--- src/rtl/alu_pkg.sv ---
// Shared op codes and FSM state encoding for the pipelined ALU.
package alu_pkg;

  localparam logic [3:0] ALU_AND = 4'b0000;
  localparam logic [3:0] ALU_OR  = 4'b0001;
  localparam logic [3:0] ALU_ADD = 4'b0010;
  localparam logic [3:0] ALU_XOR = 4'b0011;
  localparam logic [3:0] ALU_SLL = 4'b0100;
  localparam logic [3:0] ALU_SRL = 4'b0101;
  localparam logic [3:0] ALU_SUB = 4'b0110;
  localparam logic [3:0] ALU_SLT = 4'b0111;
  localparam logic [3:0] ALU_MUL = 4'b1000;
  localparam logic [3:0] ALU_SRA = 4'b1001;
  localparam logic [3:0] ALU_DIV = 4'b1010;
  localparam logic [3:0] ALU_NOR = 4'b1100;

  typedef enum logic [1:0] {
    S_IDLE = 2'd0,
    S_MUL  = 2'd1,
    S_DIV  = 2'd2
  } state_e;

endpackage

--- src/rtl/alu_iter_mul.sv ---
// Iterative shift-add multiplier producing the low WIDTH bits of a*b.
// Starts on a one-cycle start pulse, runs WIDTH iterations, then pulses done
// for one cycle with the product held on product.
module alu_iter_mul #(
  parameter int unsigned WIDTH = 32
) (
  input  logic             clk,
  input  logic             reset,
  input  logic             start,
  input  logic [WIDTH-1:0] a,
  input  logic [WIDTH-1:0] b,
  output logic             done,
  output logic [WIDTH-1:0] product
);

  localparam int unsigned CNT_W = $clog2(WIDTH);

  logic             busy_q,   busy_d;
  logic             done_q,   done_d;
  logic [CNT_W-1:0] cnt_q,    cnt_d;
  logic [WIDTH-1:0] mcand_q,  mcand_d;
  logic [WIDTH-1:0] mplier_q, mplier_d;
  logic [WIDTH-1:0] acc_q,    acc_d;

  // One shift-add step per busy cycle; done is raised after the last step.
  always_comb begin
    busy_d   = busy_q;
    done_d   = 1'b0;
    cnt_d    = cnt_q;
    mcand_d  = mcand_q;
    mplier_d = mplier_q;
    acc_d    = acc_q;
    if (start) begin
      busy_d   = 1'b1;
      cnt_d    = CNT_W'(WIDTH - 1);
      mcand_d  = a;
      mplier_d = b;
      acc_d    = '0;
    end else if (busy_q) begin
      if (mplier_q[0]) begin
        acc_d = acc_q + mcand_q;
      end
      mcand_d  = mcand_q << 1;
      mplier_d = mplier_q >> 1;
      cnt_d    = cnt_q - 1'b1;
      if (cnt_q == '0) begin
        busy_d = 1'b0;
        done_d = 1'b1;
      end
    end
  end

  // Engine state register; reset discards any product in flight.
  always_ff @(posedge clk or posedge reset) begin
    if (reset) begin
      busy_q   <= 1'b0;
      done_q   <= 1'b0;
      cnt_q    <= '0;
      mcand_q  <= '0;
      mplier_q <= '0;
      acc_q    <= '0;
    end else begin
      busy_q   <= busy_d;
      done_q   <= done_d;
      cnt_q    <= cnt_d;
      mcand_q  <= mcand_d;
      mplier_q <= mplier_d;
      acc_q    <= acc_d;
    end
  end

  assign done    = done_q;
  assign product = acc_q;

endmodule

--- src/rtl/alu_pipe.sv ---
// Handshaked EX-stage ALU: single-cycle ops with registered result, an
// iterative multiplier, illegal-op flag and output backpressure.
// Build option ALU_DIV_EN adds a signed restoring divider (op 1010).
module alu_pipe
  import alu_pkg::*;
#(
  parameter int unsigned WIDTH   = 32,
  parameter int unsigned CTRL_W  = 4,
  parameter int unsigned SHAMT_W = 5
) (
  input  logic              clk,
  input  logic              reset,
  input  logic              in_valid,
  output logic              in_ready,
  input  logic [WIDTH-1:0]  a,
  input  logic [WIDTH-1:0]  b,
  input  logic [CTRL_W-1:0] alu_control,
  output logic              out_valid,
  input  logic              out_ready,
  output logic [WIDTH-1:0]  alu_result,
  output logic              zero,
  output logic              illegal
);

  state_e           state_q, state_d;
  logic             out_valid_q, out_valid_d;
  logic [WIDTH-1:0] result_q, result_d;
  logic             zero_q, zero_d;
  logic             illegal_q, illegal_d;

  logic               accept;
  logic [SHAMT_W-1:0] shamt;
  logic [WIDTH-1:0]   sc_result;
  logic               sc_illegal;
  logic               is_mul;
  logic               mul_done;
  logic [WIDTH-1:0]   mul_product;

  assign in_ready = !reset && (state_q == S_IDLE) && (!out_valid_q || out_ready);
  assign accept   = in_valid && in_ready;
  assign shamt    = b[SHAMT_W-1:0];

`ifdef ALU_DIV_EN
  logic               is_div;
  logic [WIDTH-1:0]   dvd_q, dvd_d;
  logic [WIDTH-1:0]   rem_q, rem_d;
  logic [WIDTH-1:0]   dvs_q, dvs_d;
  logic               div_neg_q, div_neg_d;
  logic [SHAMT_W:0]   div_cnt_q, div_cnt_d;
  logic [WIDTH:0]     rem_sh, rem_diff;
  logic [WIDTH-1:0]   div_quot;
`endif

  // Decode the op and compute every single-cycle result.
  always_comb begin
    sc_result  = '0;
    sc_illegal = 1'b0;
    is_mul     = 1'b0;
`ifdef ALU_DIV_EN
    is_div     = 1'b0;
`endif
    case (alu_control)
      CTRL_W'(ALU_AND): sc_result = a & b;
      CTRL_W'(ALU_OR):  sc_result = a | b;
      CTRL_W'(ALU_ADD): sc_result = a + b;
      CTRL_W'(ALU_XOR): sc_result = a ^ b;
      CTRL_W'(ALU_SLL): sc_result = a << shamt;
      CTRL_W'(ALU_SRL): sc_result = a >> shamt;
      CTRL_W'(ALU_SUB): sc_result = a - b;
      CTRL_W'(ALU_SLT): sc_result = {{(WIDTH-1){1'b0}}, ($signed(a) < $signed(b))};
      CTRL_W'(ALU_SRA): sc_result = $signed(a) >>> shamt;
      CTRL_W'(ALU_NOR): sc_result = ~(a | b);
      CTRL_W'(ALU_MUL): is_mul    = 1'b1;
`ifdef ALU_DIV_EN
      CTRL_W'(ALU_DIV): begin
        // Divide-by-zero resolves immediately instead of entering the divider.
        if (b == '0) begin
          sc_result  = '1;
          sc_illegal = 1'b1;
        end else begin
          is_div = 1'b1;
        end
      end
`endif
      default: sc_illegal = 1'b1;
    endcase
  end

  alu_iter_mul #(
    .WIDTH(WIDTH)
  ) u_mul (
    .clk    (clk),
    .reset  (reset),
    .start  (accept && is_mul),
    .a      (a),
    .b      (b),
    .done   (mul_done),
    .product(mul_product)
  );

`ifdef ALU_DIV_EN
  // Restoring divider on magnitudes: quotient bits shift into dvd_q.
  always_comb begin
    dvd_d     = dvd_q;
    rem_d     = rem_q;
    dvs_d     = dvs_q;
    div_neg_d = div_neg_q;
    div_cnt_d = div_cnt_q;
    rem_sh    = {rem_q, dvd_q[WIDTH-1]};
    rem_diff  = rem_sh - {1'b0, dvs_q};
    div_quot  = div_neg_q ? (~dvd_q + 1'b1) : dvd_q;
    if (state_q == S_IDLE && accept && is_div) begin
      dvd_d     = a[WIDTH-1] ? (~a + 1'b1) : a;
      dvs_d     = b[WIDTH-1] ? (~b + 1'b1) : b;
      rem_d     = '0;
      div_neg_d = a[WIDTH-1] ^ b[WIDTH-1];
      div_cnt_d = (SHAMT_W+1)'(WIDTH);
    end else if (state_q == S_DIV && div_cnt_q != '0) begin
      if (!rem_diff[WIDTH]) begin
        rem_d = rem_diff[WIDTH-1:0];
        dvd_d = {dvd_q[WIDTH-2:0], 1'b1};
      end else begin
        rem_d = rem_sh[WIDTH-1:0];
        dvd_d = {dvd_q[WIDTH-2:0], 1'b0};
      end
      div_cnt_d = div_cnt_q - 1'b1;
    end
  end

  // Divider working registers.
  always_ff @(posedge clk or posedge reset) begin
    if (reset) begin
      dvd_q     <= '0;
      rem_q     <= '0;
      dvs_q     <= '0;
      div_neg_q <= 1'b0;
      div_cnt_q <= '0;
    end else begin
      dvd_q     <= dvd_d;
      rem_q     <= rem_d;
      dvs_q     <= dvs_d;
      div_neg_q <= div_neg_d;
      div_cnt_q <= div_cnt_d;
    end
  end
`endif

  // Next-state logic: multi-cycle ops park the FSM until their engine finishes.
  always_comb begin
    state_d = state_q;
    case (state_q)
      S_IDLE: begin
        if (accept && is_mul) begin
          state_d = S_MUL;
        end
`ifdef ALU_DIV_EN
        else if (accept && is_div) begin
          state_d = S_DIV;
        end
`endif
      end
      S_MUL: begin
        if (mul_done) begin
          state_d = S_IDLE;
        end
      end
`ifdef ALU_DIV_EN
      S_DIV: begin
        if (div_cnt_q == '0) begin
          state_d = S_IDLE;
        end
      end
`endif
      default: state_d = S_IDLE;
    endcase
  end

  // Output register updates: pop clears valid, results only change on
  // accept or engine completion, so a held result stays stable.
  always_comb begin
    out_valid_d = out_valid_q && !out_ready;
    result_d    = result_q;
    zero_d      = zero_q;
    illegal_d   = illegal_q;
    case (state_q)
      S_IDLE: begin
        if (accept) begin
          if (is_mul) begin
            out_valid_d = 1'b0;
          end
`ifdef ALU_DIV_EN
          else if (is_div) begin
            out_valid_d = 1'b0;
          end
`endif
          else begin
            result_d    = sc_result;
            zero_d      = (sc_result == '0);
            illegal_d   = sc_illegal;
            out_valid_d = 1'b1;
          end
        end
      end
      S_MUL: begin
        if (mul_done) begin
          result_d    = mul_product;
          zero_d      = (mul_product == '0);
          illegal_d   = 1'b0;
          out_valid_d = 1'b1;
        end
      end
`ifdef ALU_DIV_EN
      S_DIV: begin
        if (div_cnt_q == '0) begin
          result_d    = div_quot;
          zero_d      = (div_quot == '0);
          illegal_d   = 1'b0;
          out_valid_d = 1'b1;
        end
      end
`endif
      default: ;
    endcase
  end

  // State and output registers.
  always_ff @(posedge clk or posedge reset) begin
    if (reset) begin
      state_q     <= S_IDLE;
      out_valid_q <= 1'b0;
      result_q    <= '0;
      zero_q      <= 1'b1;
      illegal_q   <= 1'b0;
    end else begin
      state_q     <= state_d;
      out_valid_q <= out_valid_d;
      result_q    <= result_d;
      zero_q      <= zero_d;
      illegal_q   <= illegal_d;
    end
  end

  assign out_valid  = out_valid_q;
  assign alu_result = result_q;
  assign zero       = zero_q;
  assign illegal    = illegal_q;

endmodule

--- config.mk ---
export PLATFORM = asap7
export DESIGN_NAME = alu_pipe
export DESIGN_NICKNAME = d
export VERILOG_FILES = /design/src/rtl/alu_pkg.sv /design/src/rtl/alu_iter_mul.sv /design/src/rtl/alu_pipe.sv
export SDC_FILE = /design/constraint.sdc
export NUM_CORES = 1
export LEC_CHECK = 0
export BUFFER_PORTS_ARGS = -buffer_cell BUFx2_ASAP7_75t_R
export CAP_MARGIN = 20
export CORE_UTILIZATION = 60
export CORNER = WC
export DETAILED_ROUTE_END_ITERATION = 8
export HOLD_SLACK_MARGIN = 12.0
export MAX_ROUTING_LAYER = M5
export PLACE_DENSITY = 0.84
export RECOVER_POWER = 25
export SETUP_SLACK_MARGIN = 10.0
export SYNTH_ARGS = -nofsm -noshare
export SYNTH_HDL_FRONTEND = slang
export SYNTH_SLANG_ARGS = --single-unit
export TNS_END_PERCENT = 20
--- constraint.sdc ---
# times in ps, capacitances in fF
create_clock -name clk -period 2540 [get_ports clk]
set_clock_uncertainty 5 [all_clocks]
set_input_delay 254 -clock clk [delete_from_list [all_inputs] [get_ports clk]]
set_output_delay 254 -clock clk [all_outputs]
set_load 5 [all_outputs]
## After elaboration in Yosys (flattened, before gate mapping)

Index checks and enable logic that the tools add are counted.

| storage, ports and cells | value |
|---|---|
| input bits | 72 |
| bits in registers | 140 |
| logic and storage cells | 96 |

| operators by class | value |
|---|---|
| mux-type cells | 37 |
| $add $sub $neg | 4 |
| shift-type cells | 3 |
| bitwise operators | 4 |
| magnitude comparators | 1 |
| equal/unequal tests | 15 |
| reductions and logical operators | 21 |

Operators by type and width:

| kind | count |
|---|---|
| 32-bit 2-to-1 mux | 10 |
| 32-bit case mux with 10 select lines | 1 |
| 32-bit adder | 2 |
| 32-bit logical NOT | 2 |
| 32-bit case mux with 2 select lines | 1 |
| 32-bit bitwise AND | 1 |
| 32-bit less-than comparator | 1 |
| 32-bit NOT | 1 |
| 32-bit OR | 1 |
| 32-bit by 5-bit left shift with 32-bit output | 1 |
| 32-bit by 5-bit right shift with 32-bit output | 1 |
| 32-bit by 5-bit >>> shifter with 32-bit output | 1 |
| 32-bit subtractor | 1 |
| 32-bit bitwise XOR | 1 |
| 1-bit 2-to-1 mux | 17 |
| 4-bit by 3-bit equality test with 1-bit output (second input constant) | 4 |
| 4-bit equality test (second input constant) | 3 |
| 11-bit OR reduction | 1 |
| 5-bit 2-to-1 mux | 2 |
| 4-bit by 2-bit equality test with 1-bit output (second input constant) | 2 |
| 1-bit case mux with 2 select lines | 3 |
| 2-bit nonzero test | 3 |
| 1-bit logical AND | 5 |
| 5-bit logical NOT | 1 |
| 13 further kinds | 19 |

## Logic depth before layout (Yosys ltp)

Gate-level depths: netlist of run 1.

| logic depth | value |
|---|---|
| depth in word-level cells | 7 |
| mapped depth | 23 |
| depth with buffers taken out | 21 |

## By module

Synthesis of run 1 repeated with hierarchy kept, for this count alone.

| unflattened totals | value |
|---|---|
| cell total of the unflattened synthesis | 2594 |
| area total of the unflattened synthesis | 304.460 um^2 |

By module, submodules not included:

| module | area an instance (um^2) | sequential area each (um^2) | times used | cells each |
|---|---|---|---|---|
| alu_pipe | 190.648 | 13.647 | 1 | 1720 |
| alu_iter_mul | 113.811 | 39.045 | 1 | 874 |

## Least setup slack after synthesis of run 1

Ideal clock, no wire load.

| timing | value |
|---|---|
| kind | input to register |
| start point | input reset |
| end point | register u_mul.acc_q[1] (netlist: u_mul.product[1]) |
| arrival time | 1428.6 ps |
| stages on the path | 9 |
| path buffers | 4 |
| slack | 1095.2 ps |
| cell sequence | INVx1 > OA211x2 > BUFx2 > NAND2x1 > OR5x1 > BUFx2 > BUFx2 > OA211x2 > BUFx2 |

| between the ends | value |
|---|---|
| word-level cells in the longest chain between the ends | 7 |

RTL lines:

| what | line | source |
|---|---|---|
| start: declaration | alu_pipe.sv:12 | `input logic reset,` |
| 1-bit logical NOT (no line) * | - |  |
| 1-bit logical AND * (2 in series) | alu_pipe.sv:39 | `assign in_ready = !reset && (state_q == S_IDLE) && (!out_valid_q \|\| out_ready);` |
| via in_ready | alu_pipe.sv:14 | `output logic in_ready,` |
| 1-bit logical AND * | alu_pipe.sv:40 | `assign accept = in_valid && in_ready;` |
| 1-bit logical AND * | alu_pipe.sv:94 | `.start (accept && is_mul),` |
| 2-bit nonzero test (no line) | - |  |
| 2-bit AND reduction (no line) | - |  |
| end signal: assignment | alu_iter_mul.sv:61 | `acc_q <= '0;` |
| end signal: assignment | alu_iter_mul.sv:68 | `acc_q <= acc_d;` |
| end: declaration | alu_iter_mul.sv:23 | `logic [WIDTH-1:0] acc_q, acc_d;` |

The timed path passes the listed nets; every way through them passes the cells marked *.
A chain may end at the register's enable or synchronous reset.

## Final worst setup path of run 1

| timing | value |
|---|---|
| start point | input b[0] |
| end point | register zero_q (netlist: zero) |

| between the ends | value |
|---|---|
| word-level cells in the longest chain between the ends | 7 |

RTL lines:

| what | line | source |
|---|---|---|
| start: declaration | alu_pipe.sv:16 | `input logic [WIDTH-1:0] b,` |
| parallel branches: the longest is 2 deep, another holds 32-bit subtractor | - |  |
| 32-bit case mux with 10 select lines * | alu_pipe.sv:62 | `case (alu_control)` |
| 32-bit logical NOT * | alu_pipe.sv:198 | `zero_d = (sc_result == '0);` |
| 1-bit 2-to-1 mux * | alu_pipe.sv:188 | `if (is_mul) begin` |
| 1-bit 2-to-1 mux * | alu_pipe.sv:187 | `if (accept) begin` |
| 1-bit case mux with 2 select lines * | alu_pipe.sv:185 | `case (state_q)` |
| end signal: assignment | alu_pipe.sv:238 | `zero_q <= zero_d;` |
| end: declaration | alu_pipe.sv:28 | `logic zero_q, zero_d;` |

Every way passes the cells marked *. The select of a mux whose other input is x is not followed.

==> out/metrics.cfg, run 1 <==
[status]
status=finished with violations
violations=max-slew violations

[setup_path]
timing.critical_path.buf_inv=2
worstSetupEndpointType=flop
critical-path-max-stage-delay_ps=99
rr_worst_depth=15
critPathLaunch=b[0]
path_cells=BUFx4 -> BUFx5 -> AND3x1 -> AO222x2 -> OAI21x1 -> AO221x1 -> AO21x1 -> AO221x1 -> AO21x1 -> OAI21x1 -> MAJx2 -> FAx1 -> OR4x1 -> AND5x1 -> OA211x2 -> OA211x2 -> AND4x1 -> AND3x1 -> AND5x1 -> AND5x1 -> AO21x1 -> OA21x2
timing.rr.start=u_mul.mcand_q[0]
r2r_end=u_mul.product[30]
criticalPathCategory=primary input to flop
cp_data_arrival_time_ps=1410
setup.worst_path.end=zero
regToRegSetupSlack_ps=1711
worstPathRequired_ps=2606
critPathLaunchType=primary input
path_max_fanout=85
slowest_stage=BUFx5
crit_family=compound AO/OA/AOI/OAI gates
path_depth=22

[route]
drc_errors=0
wl_mm=8.049
ant_nets=0
vias_per_cell=9.479
wl_m4_mm=1.536
vias=25250
routedWlPerCell_um=3.021
m3WireLength_mm=3.838
drtIter0Drc=1041
wl_m2_mm=2.350
drtPass1Iterations=6
top_layer=M5

[sta]
holdWs_ps=80.49
finalSetupTns_ps=0
slew_headroom_pct=-114.0
tightest_slew_ps=684.8
rsz0062_at_grt=no
final.setup.worst_slack_ps=1196
setup_viol=0
timing.final.crit_period_ps=1344
timing.final.hold_violations=0
finalMaxSlewViolations=111
max_freq_mhz=744.2
fin_crit_sh_pct=52.90

[power_and_ir_drop]
power_frac_seq_pct=25.3
clock_power_share_pct=14.0
p_comb_share_pct=60.7
power_mw=0.4643
p_int_mw=0.2733
switching_power_mw=0.1880
power.share.switching_pct=40.50
p_leak_nw=2971
p_per_area_nw_per_um2=1592
peakVddDrop_mv=1.581

[global_routing]
grt_max_degree=96
grt_pass1_vias=21580
grt_pass1_wl_mm=11.92
grt_usage_pct=21.68
grt-ovfl-total=0

[floorplanning]
die_h_um=23.67
core_um2=460.7
die-area_um2=560.3
rows=79
ios=108
start_util_pct=61.16
die_x_um=23.67

[final_layout]
fin_util_pct=63.31
finalNonFillerCells=2664
fillers=2337
nets=2569
seqCellArea_um2=52.69
multi_input_area_um2=202.9
area_growth_pct=3.503
n_antenna_cell=0
drive_gt1_share_pct=40.78
design_area_um2=291.7

[yosys]
ys_seq_area_share_pct=18.70
syn_inst=2432
synth_seq_cells=139
avgSynthCellArea_um2=0.1159
yosysWarnings=1
synth_cell_type_count=49
synthesis.area_um2=281.8

[cts]
cts_root_buffer=BUFx8
clkSlewWorstSetupHoldPaths_ps=20
cts_resized=0
clockBufferDepth=2
cts_tree=built
numCtsBuffers=17
cts_sinks=139
clk_latency_ps=117
htree_num_levels=4
cts_setup_buffers=0
postCtsHoldBufs=0

[flow_run]
cap_violations=0

[placed_design]
dp_cells=2632
postPlaceCellArea_um2=284.9
port_buffers=107
pre_cts_ws_ps=1101
hpwl_mm=6.154
gp_congestion=0.8363

[hold_path]
hold_class=flop to flop

==> flip-flops by register name, summed over array words and instances, names as in the netlist <==
signal	count
alu_result	32
u_mul.done	1
u_mul.busy_q	1
u_mul.mplier_q	32
state_q	1
illegal	1
u_mul.mcand_q	32
u_mul.product	32
zero	1
u_mul.cnt_q	5
out_valid	1
==> logic make-up (layout without fill, tap and decap cells) <==
logic type	Yosys count	after routing	synth area share [%]
flip-flops	139	139	18.70
AND/OR/NAND/NOR	755	755	24.08
adder cells (fa/ha/maj)	104	104	4.946
XOR/XNOR	129	129	7.352
buffers and inverters	425	361	9.292
AO/OA/AOI/OAI	879	879	35.62
other	1	139	0.01552
==> layout by cell type, fill, tap and decap left out, types with 16 or more instances in the layout <==
cell           n
BUFx2        124
XOR2x2        56
AND3x1        70
AOI21x1       26
OA21x2       161
AO32x1        21
INVx1        194
OR3x1        116
AND2x2       142
OR2x2         69
BUFx16f       16
DFFASRHQNx1  139
OAI21x1       43
NOR2x1        57
XNOR2x2       71
OR4x1         27
AND4x1        34
AO22x1        37
AO221x1       50
NAND2x1      217
AO21x1       240
MAJx2        100
OA211x2      205
TIEHIx1      139
==> worst register-to-register path: stages (launching register included) <==
cell,delay [ps]
DFFASRHQNx1,115
OR2x2,53
FAx1,41
INVx1,36
MAJx2,51
MAJx2,47
OA21x2,43
OA21x2,46
OA21x2,47
OA21x2,47
OA211x2,61
OA21x2,49
OA31x2,41
XNOR2x2,48
OR3x1,26
AND3x1,36
==> cell usage after synthesis, drive strengths merged <==
library cell,n,area [µm²]
AND5,11,1.283
OA31,3,0.6561
OA222,7,1.225
TIEHI,1,0.04374
OR2,69,6.036
XNOR2,73,11.74
DFFASRHQN,139,52.69
NOR2,58,5.132
FA,4,0.8165
AOI22,12,1.750
OA22,12,1.750
AO32,21,2.449
AOI211,12,2.100
OA221,2,0.4666
AO211,3,0.6998
OR3,116,10.15
OR4,27,2.756
AND4,34,3.470
OR5,6,0.6998
OA21,161,16.43
AND3,70,6.124
OAI22,8,1.166
OA33,12,1.750
AO33,1,0.1458
AO222,2,0.3499
BUF,225,17.39
AO31,5,1.166
OA211,205,23.91
OAI21,43,5.016
NOR3,3,0.4811
AND2,142,12.42
NAND3,2,0.3208
AOI221,14,2.858
AOI21,26,3.033
MAJ,100,13.12
AO22,37,4.855
AO221,50,7.290
INV,200,8.792
NAND2,217,18.98
AO21,243,21.30
XOR2,56,8.981
==> final cells by class <==
class,count,share of cell area (%)
multi-input cells,1867,69.56
flip-flops and latches,139,18.07
repair buffers,129,3.314
inverters,200,3.034
tie cells,139,2.084
clock buffers,21,1.999
well taps,158,1.580
clock inverters,11,0.3649
==> power by group through the flow <==
stage	sequential (mW)	combinational [mW]	clock (mW)
after floorplan	0.103	0.265	0
after global placement	0.116	0.272	0
after detailed placement	0.117	0.277	0
after CTS	0.117	0.278	0.0654
after global routing	0.119	0.291	0.0673
final	0.117	0.282	0.0652
==> worst min path at each step <==
stage,start,slack (ps),cells after the start,end
floorplan,alu_result[0],74,1,alu_result[0]
finish,alu_result[0],80,1,alu_result[0]
global placement,alu_result[0],77,1,alu_result[0]
global route,alu_result[0],83,1,alu_result[0]
detailed placement,alu_result[0],81,1,alu_result[0]
CTS,alu_result[0],81,1,alu_result[0]
==> metal layers <==
| metal | up-vias | track usage, % |
|---|---|---|
| M5 | 0 | 4.070 |
| M4 | 342 | 5.849 |
| M1 | 8734 | - |
| M6 | 0 | - |
| M7 | - | - |
| M3 | 2895 | 33.40 |
| M2 | 13280 | 37.98 |
No activity file was read; power rests on OpenSTA's default activity.
==> run 2, diff against run 1 <==
--- a/config.mk
+++ b/config.mk
@@ -5,14 +5,15 @@
 export SDC_FILE = /design/constraint.sdc
 export NUM_CORES = 1
 export LEC_CHECK = 0
+export ABC_AREA = 1
 export BUFFER_PORTS_ARGS = -buffer_cell BUFx2_ASAP7_75t_R
 export CAP_MARGIN = 20
-export CORE_UTILIZATION = 60
+export CORE_UTILIZATION = 58
 export CORNER = WC
 export DETAILED_ROUTE_END_ITERATION = 8
 export HOLD_SLACK_MARGIN = 12.0
 export MAX_ROUTING_LAYER = M5
-export PLACE_DENSITY = 0.84
+export PLACE_DENSITY = 0.85
 export RECOVER_POWER = 25
 export SETUP_SLACK_MARGIN = 10.0
 export SYNTH_ARGS = -nofsm -noshare
==> constraint.sdc (replaced) <==
# times in ps, capacitances in fF
create_clock -name clk -period 1220 [get_ports clk]
set_clock_uncertainty 5 [all_clocks]
set_input_delay 122 -clock clk [delete_from_list [all_inputs] [get_ports clk]]
set_output_delay 122 -clock clk [all_outputs]
set_load 5 [all_outputs]
==> out/metrics.cfg, run 2 <==
[status]
status=finished with violations
violations=max-slew violations

[cts]
clkSlewWorstSetupHoldPaths_ps=20  ; about the same
cts_setup_buffers=0  ; unchanged
cts_sinks=139  ; unchanged
cts_tree=built
cts_resized=0  ; unchanged
cts_root_buffer=BUFx8
clockBufferDepth=2  ; unchanged
htree_num_levels=4  ; unchanged
numCtsBuffers=17  ; unchanged
clk_latency_ps=129  ; +12 ps
postCtsHoldBufs=0  ; unchanged

[yosys]
ys_top_cells_by_area=DFFASRHQNx1, OAI21x1, AOI21x1, NAND2x1, NOR2x1
synthesis.area_um2=325.1  ; +15%
yosysWarnings=1  ; unchanged
ys.flop_type=DFFASRHQNx1
yosysTopAreaCell=DFFASRHQNx1
synth_seq_cells=139  ; unchanged
ys_top_cells_by_count=OAI21x1, INVx1, NAND2x1
synth.top_cell.area_share_pct=16.21  ; -2.5 points
avgSynthCellArea_um2=0.1122  ; -3.2%
syn_inst=2897  ; +19%
synth_most_common_cell=OAI21x1
synthArstFlopShare_pct=100.0  ; unchanged
ys_seq_area_share_pct=16.21  ; -2.5 points
synth_cell_type_count=47  ; -4.1%

[sta]
finalMaxSlewViolations=64  ; -42%
slew_headroom_pct=-45.69  ; +68 points
fin_crit_sh_pct=73.32
timing.final.hold_violations=0  ; unchanged
finalSetupTns_ps=0  ; unchanged
timing.final.crit_period_ps=894.5
holdWs_ps=35.62  ; -44.87 ps
max_freq_mhz=1118
rsz0062_at_grt=no
setup_viol=0  ; unchanged
tightest_slew_ps=466.2  ; -218.6 ps

[final_layout]
design_area_um2=337.7  ; +16%
layout_commonest_cell=OAI21x1
n_antenna_cell=0  ; unchanged
final_cell_mix=OAI21x1, NAND2x1, INVx1
fin_util_pct=60.92  ; -2.4 points
area_growth_pct=3.893
nets=3091  ; +20%
drive_gt1_share_pct=20.98  ; -20 points

[placed_design]
hpwl_mm=7.935  ; +29%
port_buffers=107  ; unchanged
postPlaceCellArea_um2=330.7  ; +16%
gp_congestion=0.8416  ; +0.63%

[power_and_ir_drop]
power_mw=0.8247  ; +78%
p_per_area_nw_per_um2=2442  ; +53%
peakVddDrop_mv=1.154  ; -27%
p_leak_nw=3457  ; +16%

[setup_path]
path_max_fanout=36  ; -58%
critical-path-max-stage-delay_ps=94  ; -5 ps
regToRegSetupSlack_ps=460  ; -1250 ps
worstPathRequired_ps=1315  ; -1291 ps
crit_path_frequent_cell=NAND3x1
path_cells=BUFx4 -> XNOR2x2 -> NAND3x1 -> NAND2x1 -> AOI21x1 -> OAI21x1 -> NAND3x1 -> INVx1 -> OA211x2 -> NOR2x1 -> FAx1 -> NOR2x1 -> AOI22x1 -> OA21x2 -> AND2x2 -> NAND3x1 -> NOR3x1 -> NAND2x1 -> NOR2x1 -> NAND3x1 -> NOR2x1 -> NAND3x1 -> AOI21x1
criticalPathCategory=primary input to flop
slowest_stage=XNOR2x2
cp_data_arrival_time_ps=990  ; -421 ps
worstSetupEndpointType=flop
critPathLaunchType=primary input

[floorplanning]
core_um2=554.3  ; +20%
die-area_um2=659.1  ; +18%
die_h_um=25.67  ; +8.5%
die_x_um=25.67  ; +8.5%
ios=108  ; unchanged
rows=87  ; +10%
start_util_pct=58.64  ; -2.5 points

[route]
routedWlPerCell_um=3.045  ; +0.79%
drtIter0Drc=636  ; -39%
wl_mm=9.748  ; +21%
vias_per_cell=8.835  ; -6.8%
vias=28280  ; +12%
ant_nets=0  ; unchanged
drc_errors=0  ; unchanged
drtPass1Iterations=4  ; -2

[global_routing]
grt_pass1_vias=24250  ; +12%
grt_max_degree=79  ; -18%
grt_pass1_wl_mm=14.28  ; +20%
grt_usage_pct=22.65  ; +0.97 points
grt-ovfl-total=0  ; unchanged

[hold_path]
hold_class=primary input to asynchronous set/reset pin

[flow_run]
cap_violations=0  ; unchanged

[run 2: per-stage QoR]
stage               setup WS, ps  cells
finish                     325.5   3201
global placement           234.1   3170
floorplan                  270.7   3035
CTS                        340.8   3201
detailed placement         222.1   3170
global route               317.5   3201
[run 2: where the power goes]
| group | switching (mW) | leakage (nW) | internal (mW) |
|---|---|---|---|
| registers | 0.0497 | 294 | 0.156 |
| clock network | 0.0541 | 143 | 0.0838 |
| logic | 0.282 | 3020 | 0.196 |
[run 2: cells by family after synthesis]
logic type | count (synthesis) | synth area share, %
adders and majority gates | 19 | 0.8567
other | 1 | 0.01346
AOI/OAI and AO/OA | 1093 | 38.42
buffers and inverters | 551 | 10.14
xor gates and xnor gates | 92 | 4.553
DFF | 139 | 16.21
and+or+nand+nor | 1002 | 29.81
[run 2: area by class of cell]
class	count	area, µm²
Inverter	379	17.41
Multi-Input combinational cell	2206	239.4
Tie cell	139	6.080
Tap cell	174	5.074
Timing Repair Buffer	133	10.05
Clock buffer	20	5.759
Sequential cell	139	52.69
Fill cell	2797	216.6
Clock inverter	11	1.283
[run 2: layer usage]
layer	GRT usage, %	vias up	routed length [µm]
M3	35.00	2983	4690
M5	3.955	0	350
M4	7.713	338	1842
M6	-	0	0
M2	38.29	15200	2865
M1	-	9758	-
M7	-	-	0
[run 2: final timing paths]
path / start / end / depth (start not counted)
max: b[2] / zero / 23
min in group clk: b[20] / u_mul.mplier_q[20] / 2
min reg2reg: alu_result[21] / alu_result[21] / 1
max reg2reg: state_q[0] / u_mul.mplier_q[14] / 7
max in group asynchronous: reset / u_mul.mplier_q[5] / 3
min: reset / u_mul.product[16] / 2
[run 2: critical path, delay by kind of cell]
| family | cells | cell delay, ps |
|---|---|---|
| AND/OR/NAND/NOR | 13 | 421 |
| AO/OA/AOI/OAI | 6 | 201 |
| buffers and inverters | 2 | 109 |
| XOR/XNOR | 1 | 94 |
| adder cells (fa/ha/maj) | 1 | 31 |
==> run 3, diff against run 2 <==
--- a/config.mk
+++ b/config.mk
@@ -5,15 +5,15 @@
 export SDC_FILE = /design/constraint.sdc
 export NUM_CORES = 1
 export LEC_CHECK = 0
-export ABC_AREA = 1
+export ABC_AREA = 0
 export BUFFER_PORTS_ARGS = -buffer_cell BUFx2_ASAP7_75t_R
 export CAP_MARGIN = 20
-export CORE_UTILIZATION = 58
+export CORE_UTILIZATION = 60
 export CORNER = WC
 export DETAILED_ROUTE_END_ITERATION = 8
 export HOLD_SLACK_MARGIN = 12.0
 export MAX_ROUTING_LAYER = M5
-export PLACE_DENSITY = 0.85
+export PLACE_DENSITY = 0.84
 export RECOVER_POWER = 25
 export SETUP_SLACK_MARGIN = 10.0
 export SYNTH_ARGS = -nofsm -noshare
==> constraint.sdc (replaced) <==
# times in ps, capacitances in fF
create_clock -name clk -period 875 [get_ports clk]
set_clock_uncertainty 5 [all_clocks]
set_input_delay 87.5 -clock clk [delete_from_list [all_inputs] [get_ports clk]]
set_output_delay 87.5 -clock clk [all_outputs]
set_load 5 [all_outputs]
==> out/metrics.cfg, run 3 (same netlist as run 1, synthesis figures left out) <==
[status]
status=finished with violations
violations=max-slew violations, negative setup slack

[final_layout]
drive_gt1_share_pct=47.94  ; +27 points
finalNonFillerCells=3001  ; -6.2%
layout_commonest_cell=BUFx2
fillers=2323  ; -17%
nets=2906  ; -6.0%
n_antenna_cell=0  ; unchanged
design_area_um2=318.2  ; -5.8%
area_growth_pct=12.90
fin_util_pct=69.05  ; +8.1 points
final_cell_mix=BUFx2, AO21x1, NAND2x1

[setup_path]
critical-path-max-stage-delay_ps=60  ; -33 ps
path_max_fanout=2  ; -94%
critPathLaunchType=primary input
crit_family=simple AND/OR/NAND/NOR gates
slowest_stage=OR4x1
cp_data_arrival_time_ps=974  ; -15 ps
worstPathRequired_ps=941  ; -374 ps
worstSetupEndpointType=flop
crit_path_frequent_cell=AND5x1
timing.critical_path.buf_inv=2  ; unchanged
criticalPathCategory=primary input to flop
path_cells=BUFx4f -> XOR2x2 -> OR4x1 -> INVx1 -> AND2x2 -> AO221x1 -> AO21x2 -> AO221x1 -> AO21x1 -> OAI21x1 -> MAJx2 -> FAx1 -> OR4x1 -> AND5x1 -> OA211x2 -> OA211x2 -> AND4x1 -> AND3x1 -> AND5x1 -> AND5x1 -> AO21x1 -> OA21x2

[placed_design]
gp_congestion=0.8822  ; +4.8%
pre_cts_ws_ps=-154.0  ; -376.0 ps
dp_cells=2961  ; -6.6%
hpwl_mm=6.826  ; -14%
port_buffers=107  ; unchanged
postPlaceCellArea_um2=309.8  ; -6.3%

[global_routing]
grt_pass1_wl_mm=12.86  ; -9.9%
grt-ovfl-total=0  ; unchanged
grt_usage_pct=23.42  ; +0.77 points
grt_max_degree=96  ; +22%
grt_pass1_vias=23360  ; -3.7%

[route]
routedWlPerCell_um=2.875  ; -5.6%
vias_per_cell=8.990  ; +1.8%
drtPass1Iterations=5  ; +1
ant_nets=0  ; unchanged
drtIter0Drc=1126  ; +77%
vias=26980  ; -4.6%
wl_mm=8.629  ; -11%
drc_errors=0  ; unchanged

[sta]
max_freq_mhz=1102
timing.final.crit_period_ps=907.8
setup_viol=1  ; +1
slew_headroom_pct=-52.86  ; -7.2 points
finalMaxSlewViolations=75  ; +17%
timing.final.hold_violations=0  ; unchanged
tightest_slew_ps=489.1  ; +22.94 ps
rsz0062_at_grt=yes
holdWs_ps=16.54  ; -19.08 ps
fin_crit_sh_pct=103.7
final.setup.worst_slack_ps=-32.81  ; -358.3 ps

[cts]
cts_sinks=139  ; unchanged
numCtsBuffers=17  ; unchanged
clockBufferDepth=2  ; unchanged
cts_tree=built
clkSlewWorstSetupHoldPaths_ps=19  ; -2 ps
htree_num_levels=4  ; unchanged
cts_root_buffer=BUFx8
clk_latency_ps=116  ; -12 ps

[floorplanning]
rows=79  ; -9.2%
die_h_um=23.67  ; -7.8%
core_um2=460.7  ; -17%
start_util_pct=61.16  ; +2.5 points
die_x_um=23.67  ; -7.8%
die-area_um2=560.3  ; -15%
ios=108  ; unchanged

[power_and_ir_drop]
p_per_area_nw_per_um2=4326  ; +77%
p_leak_nw=3377  ; -2.3%
peakVddDrop_mv=4.686  ; +310%

[flow_run]
cap_violations=0  ; unchanged

[hold_path]
hold_class=primary input to flop

## run 3: cell count changes in the layout (fill, tap and decap cells not counted), moves of 42 or more
cell and delta:
AO21x1 +59, AOI21x1 -302, BUFx2 +292, INVx1 -146
MAJx2 +85, NAND2x1 -123, NAND3x1 -42, NOR2x1 -204
OA211x2 +181, OA21x2 +78, OAI21x1 -305, OR2x2 +50
OR3x1 +85, XNOR2x2 +54
## run 3: final cells by class
class,instances,area (µm²),area share (%)
multi-input combinational,1867,203.0,63.81
sequential,139,52.69,16.56
timing repair buffer,466,35.94,11.30
inverter,200,8.967,2.818
tie,139,6.080,1.911
clock buffer,20,5.759,1.810
tap,158,4.607,1.448
clock inverter,12,1.094,0.3437
## run 3: path summary, 6_finish.rpt
kind / startpoint / end / slack, ps / depth (start not counted)
hold / removal: b[14] / u_mul.mplier_q[14] / 17 / 2
min in group asynchronous: reset / u_mul.product[14] / 26 / 3
setup reg to reg: u_mul.mcand_q[0] / u_mul.product[30] / 49 / 15
hold reg to reg: alu_result[23] / alu_result[23] / 78 / 1
setup / recovery: b[8] / zero / -33 / 22
max in group asynchronous: reset / u_mul.product[2] / 528 / 4
## run 3: metal layers
metal | vias to the layer above | GRT usage, % | wire (µm)
M4 | 419 | 5.434 | 1592
M3 | 2956 | 37.78 | 4283
M1 | 9407 | - | -
M6 | 0 | - | 0
M7 | - | - | 0
M5 | 0 | 5.281 | 422
M2 | 14200 | 38.99 | 2331
## run 3: timing repair
item	in CTS	in global routing
gates cloned	0	0
hold buffers	3	0
setup buffers	5	0
gates resized for setup	27	1
endpoints found under the hold margin	4	0
setup endpoints to repair	1	2
pin swaps	15	2
## run 3: stage by stage
step / power [mW] / setup TNS [ps]
after floorplan: 1.061 / -230.0
after global placement: 1.152 / -711.9
after detailed placement: 1.170 / -926.3
after CTS: 1.363 / -21.11
after global routing: 1.413 / -39.87
final: 1.376 / -32.81
## run 3: power breakdown
group	switching, mW	internal [mW]	total [mW]
logic	0.399	0.451	0.852
clock network	0.0712	0.116	0.187
registers	0.0871	0.250	0.337
